<file path="config.mk">
export PLATFORM = ihp-sg13g2
export DESIGN_NAME = grid_cursor_ctrl
export DESIGN_NICKNAME = d
export VERILOG_FILES = /design/src/rtl/grid_cursor_ctrl.sv
export SDC_FILE = /design/constraint.sdc
export NUM_CORES = 1
export LEC_CHECK = 0
export BUFFER_PORTS_ARGS = -buffer_cell sg13g2_buf_2
export CAP_MARGIN = 40
export CORE_UTILIZATION = 53
export CTS_CLUSTER_SIZE = 7
export DETAILED_ROUTE_END_ITERATION = 6
export PLACE_DENSITY = 0.89
export SLEW_MARGIN = 30
export SYNTH_ARGS = -nofsm -noshare
export SYNTH_HDL_FRONTEND = slang
export SYNTH_SLANG_ARGS = --single-unit
export TNS_END_PERCENT = 50
</file>
<file path="constraint.sdc">
create_clock -name clk25MHz -period 1.35 [get_ports clk25MHz]
set_input_delay 0.0675 -clock clk25MHz [delete_from_list [all_inputs] [get_ports clk25MHz]]
set_output_delay 0.0675 -clock clk25MHz [all_outputs]
set_load 0.1 [all_outputs]
</file>
<file path="src/rtl/grid_cursor_ctrl.sv">
// ----------------------------------------------------------------------------
// grid_cursor_ctrl
// Cursor controller for the square-selection stage of the color-matching game.
// Moves a highlight over a ROWS x COLS grid from debounced direction buttons,
// with selectable edge behaviour (saturate / torus / linear L-R), hold-to-
// auto-repeat, and a registered select pulse reporting the picked cell.
//
// Ports
//   clk25MHz   system clock
//   rst_n      synchronous reset, active-low
//   up/down/right/left  debounced direction buttons (clock-synchronous)
//   sel        debounced select button
//   step       current game step; the cursor is live only at ACTIVE_STEP
//   variety    highlighted cell index = row*COLS + col
//   row, col   highlighted cell coordinates
//   moved      1-cycle pulse whenever variety changes
//   sel_valid  1-cycle pulse on an accepted select
//   sel_index  cell index captured at the last accepted select
// ----------------------------------------------------------------------------
module grid_cursor_ctrl #(
    parameter int unsigned ROWS        = 2,
    parameter int unsigned COLS        = 2,
    parameter int unsigned IDX_W       = 3,
    parameter int unsigned INIT_IDX    = 0,
    parameter int unsigned WRAP_MODE   = 1,
    parameter int unsigned REPEAT_DLY  = 12_500_000,
    parameter int unsigned REPEAT_RATE = 2_500_000,
    parameter int unsigned STEP_W      = 3,
    parameter int unsigned ACTIVE_STEP = 0
) (
    input  logic                                          clk25MHz,
    input  logic                                          rst_n,
    input  logic                                          up,
    input  logic                                          down,
    input  logic                                          right,
    input  logic                                          left,
    input  logic                                          sel,
    input  logic [STEP_W-1:0]                             step,
    output logic [IDX_W-1:0]                              variety,
    output logic [((ROWS > 1) ? $clog2(ROWS) : 1)-1:0]    row,
    output logic [((COLS > 1) ? $clog2(COLS) : 1)-1:0]    col,
    output logic                                          moved,
    output logic                                          sel_valid,
    output logic [IDX_W-1:0]                              sel_index
);

    localparam int unsigned ROW_W   = (ROWS > 1) ? $clog2(ROWS) : 1;
    localparam int unsigned COL_W   = (COLS > 1) ? $clog2(COLS) : 1;
    localparam int unsigned CNT_MAX = (REPEAT_DLY > REPEAT_RATE) ? REPEAT_DLY : REPEAT_RATE;
    localparam int unsigned CNT_W   = (CNT_MAX > 1) ? $clog2(CNT_MAX) : 1;

    localparam logic [CNT_W-1:0] DLY_LAST  = CNT_W'((REPEAT_DLY  > 0) ? REPEAT_DLY  - 1 : 0);
    localparam logic [CNT_W-1:0] RATE_LAST = CNT_W'((REPEAT_RATE > 0) ? REPEAT_RATE - 1 : 0);
    localparam logic [ROW_W-1:0] ROW_LAST  = ROW_W'(ROWS - 1);
    localparam logic [COL_W-1:0] COL_LAST  = COL_W'(COLS - 1);
    localparam logic [ROW_W-1:0] INIT_ROW  = ROW_W'(INIT_IDX / COLS);
    localparam logic [COL_W-1:0] INIT_COL  = COL_W'(INIT_IDX % COLS);
    localparam logic [IDX_W-1:0] INIT_VAR  = IDX_W'(INIT_IDX);

    typedef enum logic [1:0] {
        ST_IDLE,
        ST_HOLD_DLY,
        ST_HOLD_RPT,
        ST_LOCK
    } state_e;

    typedef enum logic [1:0] {
        DIR_UP,
        DIR_DOWN,
        DIR_RIGHT,
        DIR_LEFT
    } dir_e;

    // With repeat disabled a press moves once and then waits for release.
    localparam state_e ST_AFTER_PRESS = (REPEAT_DLY > 0) ? ST_HOLD_DLY : ST_LOCK;

    state_e             state_q,     state_d;
    dir_e               cap_dir_q,   cap_dir_d;
    logic [CNT_W-1:0]   cnt_q,       cnt_d;
    logic [ROW_W-1:0]   row_q,       row_d;
    logic [COL_W-1:0]   col_q,       col_d;
    logic [IDX_W-1:0]   variety_q,   variety_d;
    logic               moved_q,     moved_d;
    logic               sel_prev_q,  sel_prev_d;
    logic               sel_valid_q, sel_valid_d;
    logic [IDX_W-1:0]   sel_index_q, sel_index_d;

    logic               active;
    logic               dir_any;
    dir_e               pri_dir;
    logic               cap_btn;
    logic               do_move;
    dir_e               move_dir;
    logic [ROW_W-1:0]   row_mv;
    logic [COL_W-1:0]   col_mv;

    assign active  = (step == STEP_W'(ACTIVE_STEP));
    assign dir_any = up | down | right | left;

    // Highest-priority pressed direction: up > down > right > left.
    always_comb begin
        pri_dir = DIR_LEFT;
        if (up) begin
            pri_dir = DIR_UP;
        end else if (down) begin
            pri_dir = DIR_DOWN;
        end else if (right) begin
            pri_dir = DIR_RIGHT;
        end
    end

    // Level of the button that started the current hold.
    always_comb begin
        cap_btn = 1'b0;
        unique case (cap_dir_q)
            DIR_UP:    cap_btn = up;
            DIR_DOWN:  cap_btn = down;
            DIR_RIGHT: cap_btn = right;
            DIR_LEFT:  cap_btn = left;
            default:   cap_btn = 1'b0;
        endcase
    end

    // Press / hold / repeat sequencing.
    always_comb begin
        state_d   = state_q;
        cap_dir_d = cap_dir_q;
        cnt_d     = cnt_q;
        do_move   = 1'b0;
        move_dir  = cap_dir_q;

        if (!active) begin
            state_d = ST_LOCK;
            cnt_d   = '0;
        end else begin
            unique case (state_q)
                ST_IDLE: begin
                    if (dir_any) begin
                        do_move   = 1'b1;
                        move_dir  = pri_dir;
                        cap_dir_d = pri_dir;
                        cnt_d     = '0;
                        state_d   = ST_AFTER_PRESS;
                    end
                end
                ST_HOLD_DLY: begin
                    if (!cap_btn) begin
                        state_d = ST_LOCK;
                    end else if (cnt_q == DLY_LAST) begin
                        do_move = 1'b1;
                        cnt_d   = '0;
                        state_d = ST_HOLD_RPT;
                    end else begin
                        cnt_d = cnt_q + 1'b1;
                    end
                end
                ST_HOLD_RPT: begin
                    if (!cap_btn) begin
                        state_d = ST_LOCK;
                    end else if (cnt_q == RATE_LAST) begin
                        do_move = 1'b1;
                        cnt_d   = '0;
                    end else begin
                        cnt_d = cnt_q + 1'b1;
                    end
                end
                ST_LOCK: begin
                    if (!dir_any) begin
                        state_d = ST_IDLE;
                    end
                end
                default: state_d = ST_LOCK;
            endcase
        end
    end

    // Candidate position after one step in move_dir. A blocked saturating
    // move leaves the position unchanged. In linear mode a horizontal step
    // off the end of a row carries into the neighbouring row, which is the
    // same as +-1 on the flat index modulo ROWS*COLS.
    always_comb begin
        row_mv = row_q;
        col_mv = col_q;
        unique case (move_dir)
            DIR_UP: begin
                if (row_q != '0) begin
                    row_mv = row_q - 1'b1;
                end else if (WRAP_MODE != 0) begin
                    row_mv = ROW_LAST;
                end
            end
            DIR_DOWN: begin
                if (row_q != ROW_LAST) begin
                    row_mv = row_q + 1'b1;
                end else if (WRAP_MODE != 0) begin
                    row_mv = '0;
                end
            end
            DIR_RIGHT: begin
                if (col_q != COL_LAST) begin
                    col_mv = col_q + 1'b1;
                end else if (WRAP_MODE == 1) begin
                    col_mv = '0;
                end else if (WRAP_MODE == 2) begin
                    col_mv = '0;
                    row_mv = (row_q == ROW_LAST) ? '0 : row_q + 1'b1;
                end
            end
            DIR_LEFT: begin
                if (col_q != '0) begin
                    col_mv = col_q - 1'b1;
                end else if (WRAP_MODE == 1) begin
                    col_mv = COL_LAST;
                end else if (WRAP_MODE == 2) begin
                    col_mv = COL_LAST;
                    row_mv = (row_q == '0) ? ROW_LAST : row_q - 1'b1;
                end
            end
            default: begin
                row_mv = row_q;
                col_mv = col_q;
            end
        endcase
    end

    // Position, index and pulse outputs.
    always_comb begin
        row_d       = do_move ? row_mv : row_q;
        col_d       = do_move ? col_mv : col_q;
        variety_d   = IDX_W'(row_d) * IDX_W'(COLS) + IDX_W'(col_d);
        // A wrap onto the same cell (single-row/column grid) is not a move.
        moved_d     = (variety_d != variety_q);

        // sel_prev follows sel even while inactive, so a press held across
        // activation is not seen as a fresh edge.
        sel_prev_d  = sel;
        sel_valid_d = active & sel & ~sel_prev_q;
        // Captures the pre-move index when a move lands in the same cycle.
        sel_index_d = sel_valid_d ? variety_q : sel_index_q;
    end

    always_ff @(posedge clk25MHz) begin
        if (!rst_n) begin
            state_q     <= ST_LOCK;
            cap_dir_q   <= DIR_UP;
            cnt_q       <= '0;
            row_q       <= INIT_ROW;
            col_q       <= INIT_COL;
            variety_q   <= INIT_VAR;
            moved_q     <= 1'b0;
            sel_prev_q  <= 1'b1;
            sel_valid_q <= 1'b0;
            sel_index_q <= '0;
        end else begin
            state_q     <= state_d;
            cap_dir_q   <= cap_dir_d;
            cnt_q       <= cnt_d;
            row_q       <= row_d;
            col_q       <= col_d;
            variety_q   <= variety_d;
            moved_q     <= moved_d;
            sel_prev_q  <= sel_prev_d;
            sel_valid_q <= sel_valid_d;
            sel_index_q <= sel_index_d;
        end
    end

    assign variety   = variety_q;
    assign row       = row_q;
    assign col       = col_q;
    assign moved     = moved_q;
    assign sel_valid = sel_valid_q;
    assign sel_index = sel_index_q;

endmodule
</file>
Word level (Yosys, flattened, before mapping)
Index checks and enable logic that the tools add are counted.

word-level totals
  output and inout bits = 10
  word-level logic and storage cells = 82
  flip-flop bits (word level) = 39

operators by class
  add/subtract/negate cells = 6
  bitwise logic cells = 6
  multiplexer cells = 34
  equality and inequality tests = 18
  reduce and logical (&&, ||, !) cells = 8

operators by type and width
  operator               count
  $mux 24                5
  $pmux 24 s3            1
  $add 24x1->24 const B  1
  $eq 24x22->1 const B   1
  $eq 24x24->1 const B   1
  $mux 2                 10
  $mux 1                 13
  $eq 2x2->1 const B     6
  $ne 2x2->1 const B     5
  $pmux 2 s4             1
  $reduce_and 4->1       2
  $eq 2x1->1 const B     3
  $logic_not 2->1        3
  $pmux 1 s2             2
  $pmux 1 s4             1
  $add 2x1->3            1
  $logic_not 3->1        1
  $ne 3x3->1             1
  $ne 3x3->1 const B     1
  $or 1x1->1             3
  $pmux 1 s3             1
  $reduce_bool 3->1      1
  $add 1x1->1 const B    2
  $and 1x1->1            2
  3 further kinds        4

Logic depth before layout (Yosys ltp)
Gate-level depths: netlist (run 1).

  word-level depth = 11
  mapped depth = 8
  mapped depth without buffers = 6

Worst setup path before layout (run 1)
Ideal clock, no wire load.

  path type = flip-flop to flip-flop
  start = register cnt_q[7]
  end = register cnt_q[22]
  clock period less this slack = 1269 ps
  data arrival time = 1148 ps
  buffers on the path = 1
  slack = 81 ps
  cell stages (with the launch flop) = 8
  path through = dfrbpq_1 and4_1 nand4_1 or4_1 buf_4 nor3_2 mux2_1 nor2_1

on the way
  longest elaborated chain between the ends = 4
  elaborated cells on any way between the ends = 8
  those cells by class = add/sub: 1; eq/ne: 2; mux: 5

RTL lines
  item                                   line      text
  start: declaration                     79        logic [CNT_W-1:0] cnt_q, cnt_d;
  start signal: assignment               257       cnt_q <= cnt_d;
  $add 24x1->24 (tied with other cells)  154, 164
  $mux 24, on equally long branches      160, 149
  $mux 24, on equally long branches      158, 147
  $pmux 24 s3 *                          136       unique case (state_q)

Mark *: on every way between the ends. The rest lies on a longest branch, timed or not. The select of a mux whose other input is x is not followed.
A chain may end at the register's enable or synchronous reset.

Worst setup path in the final report (run 1)
  start = register cnt_q[8]
  end = register cnt_q[19]

Same word-level chain as after synthesis.

==> flow_summary_export.csv, run 1 <==
group,metric,value,unit
run_status,status,"complete, no violations",
synthesis,synth.distinct_cells,33,
synthesis,synth_top_cell_by_area,"dfrbpq_1",
layout,nets,310,
timing,setup_ws,0.06606,ns
routing,wirelength,6136,µm
place,gp_congestion,0.4468,
setup_path,startpoint_type,"flop",
synthesis,syn_area,3694,µm²
routing,routed-wl-metal4,183,µm
clock_tree,cts-buffers-inserted,9,
clock_tree,root_buffer,"buf_4",
setup_path,crit_chain,"and4_1 -> nand4_1 -> or4_1 -> buf_1 -> nor4_2 -> xnor2_1 -> nor2_1",
setup_path,crit_type,"flop to flop",
global_routing,grt.overflow.total,0,
floorplanning,coreArea,6592,µm²
routing,drt_iter0_drc,145,
timing,fin_crit,1.284,ns
timing,drv_fanout,0,
setup_path,endpoint_kind,"flop",
pwr,comb_power_share,3.1,%
pwr,ir_drop,2.891,mV
worst_hold_path,min_path_type,"primary input to flop",
global_routing,grt_pass1_vias,1629,
routing,wl_metal2,3684,µm
pwr,clkPwrFrac,25.8,%
floorplanning,rows,21,
flow_run,drv_cap,0,
synthesis,synth_seq_cells,35,
routing,vias_per_cell,5.492,
setup_path,crit_fanout,4,
global_routing,grt_antenna_before_repair,0,
clock_tree,clockBufferDepth,2,
routing,wl_per_cell,20.25,µm
setup_path,crit_required,1.45,ns
timing,worst_pin_slew,0.2842,ns
synthesis,synth_area_leaders,"dfrbpq_1, nor2_1, xnor2_1",
pwr,power_leakage,0.1530,µW
routing,metal3_length,2268,µm
pwr,power.internal,1662,µW
timing,fin_setup_tns,0,ns
routing,drcViolationCount,0,
clock_tree,path_clk_slew,0.04,ns
setup_path,crit_slowest_cell,"or4_1",
clock_tree,htreeDepth,3,
global_routing,grt_use_total,6.239,%
floorplanning,tap_cells,0,
floorplanning,io_pins,20,
global_routing,grt_pass1_wl,9770,µm
setup_path,cp.arrival,1.38,ns
synthesis,syn-mean-instance-area,16.49,µm²
synthesis,ys_seq_area_share,46.42,%
pwr,p_sw_share,15.07,%
pwr,seq_power_share,71.1,%
timing,finalSetupViolCount,0,
floorplanning,die_w,118.5,µm
layout,fillers,338,
layout,antennaDiodeCount,0,
synthesis,synth_top_area_share,46.42,%
pwr,power_density,445.8,nW/µm²
clock_tree,clock-sinks,35,
timing,finClkSkew,0.008334,ns
layout,utilization,66.61,%
place,pre_cts_ws,0.02104,ns
synthesis,synth_ff_type,"dfrbpq_1",
floorplanning,start_util,56.04,%
pwr,p_sw,295.0,µW
pwr,p_total,1958,µW
timing,report.final.hold_viol_count,0,
routing,drtPass1Iterations,4,
timing,final_max_slew_viol_count,0,
floorplanning,fp.dieH,118.5,µm
timing,fmaxAchievable,778.9,MHz
place,numPortBuffers,17,
synthesis,synthTopCellsByCount,"dfrbpq_1, nor2_1, nand2_1",
synthesis,yosysWarningCount,1,
layout,syn_to_final_growth,18.86,%
routing,ant_nets,0,
clock_tree,clk_latency,0.22,ns
timing,fin_crit_sh,95.11,%
place,dp.final_hpwl,4693,µm
synthesis,synthCells,224,
synthesis,synth.most_common_cell,"dfrbpq_1",
timing,max_slew_margin,88.67,%
layout,drive_above_1_share,17.49,%
timing,rsz0062_at_grt,"yes",
clock_tree,cts_tree,"done",
floorplanning,fp.dieArea,14040,µm²
global_routing,grt_max_degree,9,
setup_path,cpPeakStageDelay,0.23,ns
routing,vias,1664,
[placed cells by master (no fill, tap or decap), drive strengths merged, types with 4 or more instances in the layout]
cell | Yosys | layout
buf | 8 | 47
and2 | 9 | 9
xnor2 | 14 | 14
and3 | 5 | 5
tiehi | 1 | 35
xor2 | 8 | 8
nand2b | 6 | 6
nor3 | 13 | 13
nor2 | 33 | 33
a21oi | 9 | 9
o21ai | 8 | 8
nand3 | 7 | 7
nand2 | 23 | 23
nor4 | 9 | 9
and4 | 4 | 4
mux2 | 6 | 6
dfrbpq | 35 | 35
inv | 10 | 15
[worst max-delay path: cells and delay by family (launching register included)]
family	cells	cell delay, ns
buffers and inverters	1	0.12
xor gates and xnor gates	1	0.12
DFF	1	0.22
and+or+nand+nor	5	0.70
[cells by family after synthesis]
group | after synthesis | share of synthesized area [%]
xor gates and xnor gates | 22 | 8.645
DFF | 35 | 46.42
and+or+nand+nor | 120 | 31.53
other | 2 | 0.3929
buffers and inverters | 18 | 3.880
muxes | 7 | 4.028
AOI/OAI and AO/OA | 20 | 5.106
[routing by layer]
metal / part of all wire (%) / global-route usage, % / vias to the layer above
Metal1: - / - / 901
Metal5: 0 / 0 / -
Metal4: 3.0 / 0 / 0
Metal3: 37 / 8.169 / 38
Metal2: 60 / 18.06 / 725
[power by group through the flow]
stage	Clock, µW	Sequential (µW)	Combinational [µW]
3_5_place_dp	0	1410	56.0
2_1_floorplan	0	1410	36.9
5_1_grt	566	1390	66.8
3_3_place_gp	0	1410	54.5
4_1_cts	521	1390	56.4
6_report	505	1390	60.2
[registers in the layout, indices dropped and copies added (netlist names)]
name,flops
moved,1
cap_dir_q,2
sel_valid,1
cnt_q,24
state_q,2
sel_index,2
variety,2
sel_prev_q,1
[stage by stage]
step	area, µm²	cells	hold slack [ns]
3_5_place_dp	4135	283	0.2544
5_1_grt	4391	303	0.02968
3_3_place_gp	4135	283	0.2461
6_report	4391	303	0.03908
2_1_floorplan	3948	259	0.1318
4_1_cts	4293	297	0.02691
[cell type report]
type | instances | area (µm²) | area share (%)
timing repair buffer | 38 | 341.1 | 7.769
multi-input combinational | 169 | 1843 | 41.98
clock buffer | 9 | 130.6 | 2.975
tie | 37 | 268.5 | 6.116
sequential | 35 | 1725 | 39.30
inverter | 10 | 54.43 | 1.240
clock inverter | 5 | 27.22 | 0.6198
[timing repair]
action,CTS,global route
setup buffers,0,6
gates resized for setup,0,10
endpoints found under the setup margin,0,18
hold buffers,0,0
[worst paths after layout]
path,slack (ns),cells past startpoint,endpoint,startpoint
min reg2reg,0.26,1,sel_valid,sel_prev_q
max,0.07,7,cnt_q[19],cnt_q[8]
max reg2reg,0.07,7,cnt_q[19],cnt_q[8]
min,0.04,3,sel_valid,sel
Power figures use the tool's default switching activity.
==> inputs of run 2 (changes only) <==
--- a/config.mk
+++ b/config.mk
@@ -9,2 +9,3 @@
 export CAP_MARGIN = 40
+export CORE_ASPECT_RATIO = 1.5
 export CORE_UTILIZATION = 53
==> constraint.sdc (replaced) <==
create_clock -name clk25MHz -period 1.35 [get_ports clk25MHz]
set_input_delay 0.27 -clock clk25MHz [delete_from_list [all_inputs] [get_ports clk25MHz]]
set_output_delay 0.27 -clock clk25MHz [all_outputs]
set_load 0.1 [all_outputs]
==> run 2 against run 1 <==
  * Clock power is essentially flat
  * Fmax down 3.4%
  * Flip-flop and latch count stayed put
  * Clock-buffer cell count did not move
  * Hold slack improved by 0.18 ns
  * First-iteration DRC count is 7.6% lower
  * Register-to-register slack got worse by 0.05 ns
  * Final cell count grew 1.3%
  * Clock skew down 0.0011 ns
  * Largest power group unchanged
  * Highest routed layer unchanged
==> flow_summary_export.csv, run 2 (synthesized netlist as in run 1, its figures left out) <==
group,metric,value,unit
run_status,status,"complete, no violations",
global_routing,grt.overflow.total,0,
clock_tree,clock-sinks,35,
timing,finClkSkew,0.007272,ns
routing,drt_iter0_drc,134,
timing,fin_crit_sh,98.50,%
floorplanning,fp.dieH,137.3,µm
worst_hold_path,min_path_type,"primary input to flop",
place,placed_area,4224,µm²
layout,nets,314,
clock_tree,htreeDepth,3,
global_routing,grt_antenna_before_repair,0,
routing,vias,1723,
layout,layout_common_cells,"tiehi, dfrbpq_1, nor2_1",
timing,fmaxAchievable,752.0,MHz
global_routing,grt_max_degree,9,
setup_path,endpoint_kind,"flop",
floorplanning,fp.dieArea,14160,µm²
pwr,p_total,1958,µW
clock_tree,cts-buffers-inserted,9,
timing,finalSetupViolCount,0,
routing,ant_nets,0,
routing,drcViolationCount,0,
routing,drtPass1Iterations,4,
place,dp.final_hpwl,5046,µm
timing,max_slew_margin,88.32,%
layout,drive_above_1_share,16.29,%
timing,fin_crit,1.330,ns
floorplanning,die_w,103.2,µm
layout,utilization,66.78,%
timing,final_max_slew_viol_count,0,
routing,wirelength,6407,µm
timing,fin_setup_tns,0,ns
clock_tree,path_clk_slew,0.04,ns
setup_path,startpoint_type,"flop",
timing,rsz0062_at_grt,"yes",
layout,syn_to_final_growth,20.24,%
clock_tree,root_buffer,"buf_4",
layout,fin_area,4442,µm²
global_routing,grt_use_total,6.831,%
layout,mostFrequentLayoutCell,"tiehi",
place,gp_congestion,0.5147,
routing,wl_per_cell,20.87,µm
floorplanning,coreArea,6652,µm²
clock_tree,clockBufferDepth,2,
timing,drv_fanout,0,
floorplanning,io_pins,20,
layout,stdcell_count,307,
floorplanning,rows,26,
global_routing,grt_pass1_vias,1736,
place,dp.cells,292,
layout,antennaDiodeCount,0,
setup_path,crit_fanout,4,
setup_path,cp.arrival,1.44,ns
clock_tree,clk_latency,0.23,ns
clock_tree,cts_tree,"done",
flow_run,drv_cap,0,
global_routing,grt_pass1_wl,10510,µm
pwr,power_density,440.9,nW/µm²
place,numPortBuffers,17,
setup_path,crit_required,1.46,ns
floorplanning,tap_cells,0,
setup_path,crit_type,"flop to flop",
pwr,ir_drop,2.368,mV
layout,regMostFlops,"cnt_q",
layout,fillers,326,
pwr,power_leakage,0.1572,µW
layout,largest_reg_flops,24,
routing,vias_per_cell,5.612,
floorplanning,start_util,55.54,%
timing,worst_pin_slew,0.2930,ns
timing,report.final.hold_viol_count,0,
-- run 2: layout make-up --
type,instances,area [µm²],area share [%]
clock buffer,9,130.6,2.941
clock inverter,5,27.22,0.6127
inverter,10,54.43,1.225
multi-input combinational,169,1849,41.63
sequential,35,1718,38.68
tie,37,268.5,6.046
timing repair buffer,42,393.7,8.864
-- run 2: final timing paths --
| path | startpoint | endpoint | slack [ns] | depth (start not counted) |
|---|---|---|---|---|
| setup / recovery | cnt_q[5] | cnt_q[22] | 0.02 | 7 |
| hold / removal | sel | sel_valid | 0.22 | 3 |
| setup reg to reg | cnt_q[5] | cnt_q[22] | 0.02 | 7 |
| hold reg to reg | sel_prev_q | sel_valid | 0.26 | 1 |
-- run 2: worst max-delay path: stages, from the launching register on --
cell	delay, ns
dfrbpq_2	0.19
and4_1	0.18
nand4_1	0.16
or4_1	0.26
buf_8	0.11
nor3_2	0.08
mux2_1	0.18
nor2_1	0.05
-- run 2: through the flow --
stage / worst slack (ns) / hold WS (ns)
after global placement: 0.05043 / 0.2425
final: 0.02027 / 0.2221
after detailed placement: 0.01528 / 0.2467
after CTS: 0.01276 / 0.2153
after global routing: -0.07621 / 0.2189
after floorplan: 0.08111 / 0.2318
-- run 2: what timing repair did --
item	4_1_cts	5_1_grt
endpoints found under the setup margin	0	19
resized for setup	0	9
hold buffers	0	0
endpoints found under the hold margin	0	0
setup buffers	0	1
-- run 2: metal layers --
layer	part of all wire, %	GRT usage (%)	wire length (µm)	vias to the layer above
Metal2	60	20.34	3814	748
Metal3	35	8.437	2220	57
Metal4	5.8	0.06748	372	0
Metal5	0	0	0	-
Metal1	-	-	-	918
-- run 2: where the power goes --
part           switching, µW  total, µW  internal (µW)
logic                   43.9       59.4           15.5
clock network            252        507            255
registers              0.588       1390           1390
total                    297       1960           1660
==> inputs of run 3 (changes only) <==
- CORE_ASPECT_RATIO: 1.5 -> 0.8
==> run 3 against run 2 <==
  * The flow now finishes with violations (setup timing)
  * Clock-buffer cell count is the same
  * Utilization grew 0.94 points
  * Sequential power is essentially flat
  * Die area shrank 0.59%
  * Non-clock buffer count grew 8
  * Final cell count grew 2.6%
  * First-iteration DRC count shrank 20%
  * Final area grew 1.4%
  * Largest cell class unchanged
  * Largest power group unchanged
==> flow_summary_export.csv, run 3 (synthesized netlist as in run 1, its figures left out) <==
group,metric,value,unit
setup_path,crit_required,1.46,ns
routing,ant_nets,0,
clock_tree,path_clk_slew,0.04,ns
worst_hold_path,worstHoldStart,"sel",
floorplanning,coreArea,6653,µm²
setup_path,crit_chain,"and4_1 -> nand4_1 -> or4_1 -> buf_2 -> nor4_2 -> xnor2_1 -> nor2_1",
timing,report.final.hold_viol_count,0,
layout,nets,322,
setup_path,worstReg2RegEnd,"cnt_q[19]",
setup_path,cp.arrival,1.47,ns
setup_path,endpoint_kind,"flop",
setup_path,startpoint_type,"flop",
routing,metal3_length,2438,µm
clock_tree,htreeDepth,3,
routing,vias_per_cell,5.429,
place,dp.final_hpwl,4873,µm
layout,drive_above_1_share,16.83,%
timing,rsz0062_at_grt,"yes",
setup_path,r2r_setup_slack,-0.01,ns
floorplanning,fp.dieArea,14080,µm²
floorplanning,die_w,128.3,µm
clock_tree,holdBufCountCts,0,
pwr,ir_drop,2.670,mV
place,numPortBuffers,17,
setup_path,crit_fanout,3,
routing,wl_per_cell,20.25,µm
setup_path,reg2reg_depth,7,
pwr,power_leakage,0.1510,µW
timing,finClkSkew,0.005983,ns
setup_path,r2r-start,"cnt_q[7]",
clock_tree,cts_tree,"done",
floorplanning,io_pins,20,
timing,fmaxAchievable,735.0,MHz
layout,layout_common_cells,"tiehi, dfrbpq_1, nor2_1",
timing,fin_crit,1.361,ns
timing,fin_crit_sh,100.8,%
worst_hold_path,holdPathStages,3,
routing,drtPass1Iterations,4,
timing,timing.hold.ws,0.2180,ns
pwr,power_density,434.3,nW/µm²
layout,antennaDiodeCount,0,
flow_run,drv_cap,0,
layout,syn_to_final_growth,21.95,%
global_routing,grt_antenna_before_repair,0,
timing,worst_pin_slew,0.2560,ns
layout,largest_reg_flops,24,
place,pre_cts_ws,-0.02840,ns
worst_hold_path,hold_end,"sel_valid",
clock_tree,clk_latency,0.23,ns
global_routing,grt_pass1_wl,9957,µm
setup_path,critPathLaunch,"cnt_q[7]",
floorplanning,start_util,55.52,%
timing,max_slew_margin,89.79,%
clock_tree,clock-sinks,35,
floorplanning,fp.dieH,109.7,µm
routing,wl_metal2,3747,µm
routing,drt_iter0_drc,107,
run_status,violations,"setup timing",
routing,routed-wl-metal4,194,µm
global_routing,grt_max_degree,9,
routing,wirelength,6380,µm
worst_hold_path,min_path_type,"primary input to flop",
timing,drv_fanout,0,
timing,setup_ws,-0.01052,ns
routing,vias,1710,
clock_tree,cts-buffers-inserted,9,
global_routing,grt_use_total,6.472,%
setup_path,crit_slowest_cell,"or4_1",
timing,finalSetupViolCount,2,
global_routing,grt_pass1_vias,1696,
global_routing,grt.overflow.total,0,
clock_tree,clockBufferDepth,2,
setup_path,cpPeakStageDelay,0.24,ns
layout,regMostFlops,"cnt_q",
clock_tree,root_buffer,"buf_4",
run_status,status,"finished, violations left",
routing,drcViolationCount,0,
timing,final_max_slew_viol_count,0,
floorplanning,tap_cells,0,
setup_path,crit_type,"flop to flop",
layout,mostFrequentLayoutCell,"tiehi",
place,gp_congestion,0.4468,
floorplanning,rows,19,
run 3: per-stage QoR:
stage	total power (µW)	TNS [ns]	area (µm²)	util [%]	std cells
2_1_floorplan	1445	0	3948	-	259
3_3_place_gp	1463	0	4231	63.59	295
3_5_place_dp	1465	-0.05070	4231	63.59	295
4_1_cts	1969	0	4396	66.08	310
5_1_grt	2018	-0.5144	4505	67.71	315
6_report	1956	-0.01360	4505	67.71	315
run 3: what timing repair did:
action                     CTS  global route
hold endpoints to repair     0             0
pin swaps                    1            12
setup endpoints to repair    2            18
resized for setup            0            13
setup buffers                1             6
run 3: report_power, final:
| part | internal, µW | total (µW) | switching (µW) |
|---|---|---|---|
| clock network | 255 | 504 | 249 |
| logic | 15.6 | 60.4 | 44.7 |
| registers | 1390 | 1390 | 0.903 |
| total | 1660 | 1960 | 294 |
run 3: how the worst max path moves through the flow:
stage | to | cells after the start
after floorplan | cnt_q[22] | 7
after global placement | cnt_q[23] | 7
after detailed placement | cnt_q[12] | 9
after CTS | cnt_q[23] | 7
after global routing | cnt_q[23] | 7
final | cnt_q[19] | 7
run 3: cell type report:
type                       count  area, µm²
clock buffer                   9      130.6
fill                         338       2148
sequential                    35       1720
multi-input combinational    169       1856
tie                           37      268.5
timing repair buffer          50      448.2
inverter                      10      54.43
clock inverter                 5      27.22
run 3: worst max-delay path: cells and delay by family, from the launching register on:
| kind | cells | cell delay, ns |
|---|---|---|
| buffers and inverters | 1 | 0.12 |
| AND/OR/NAND/NOR | 5 | 0.80 |
| flip-flops | 1 | 0.19 |
| XOR/XNOR | 1 | 0.14 |
run 3: per-layer routing:
| metal | vias up | global-route usage, % | part of all wire, % |
|---|---|---|---|
| Metal4 | 0 | 0 | 3.0 |
| Metal5 | - | 0 | 0 |
| Metal2 | 740 | 17.05 | 59 |
| Metal3 | 44 | 9.573 | 38 |
| Metal1 | 926 | - | - |
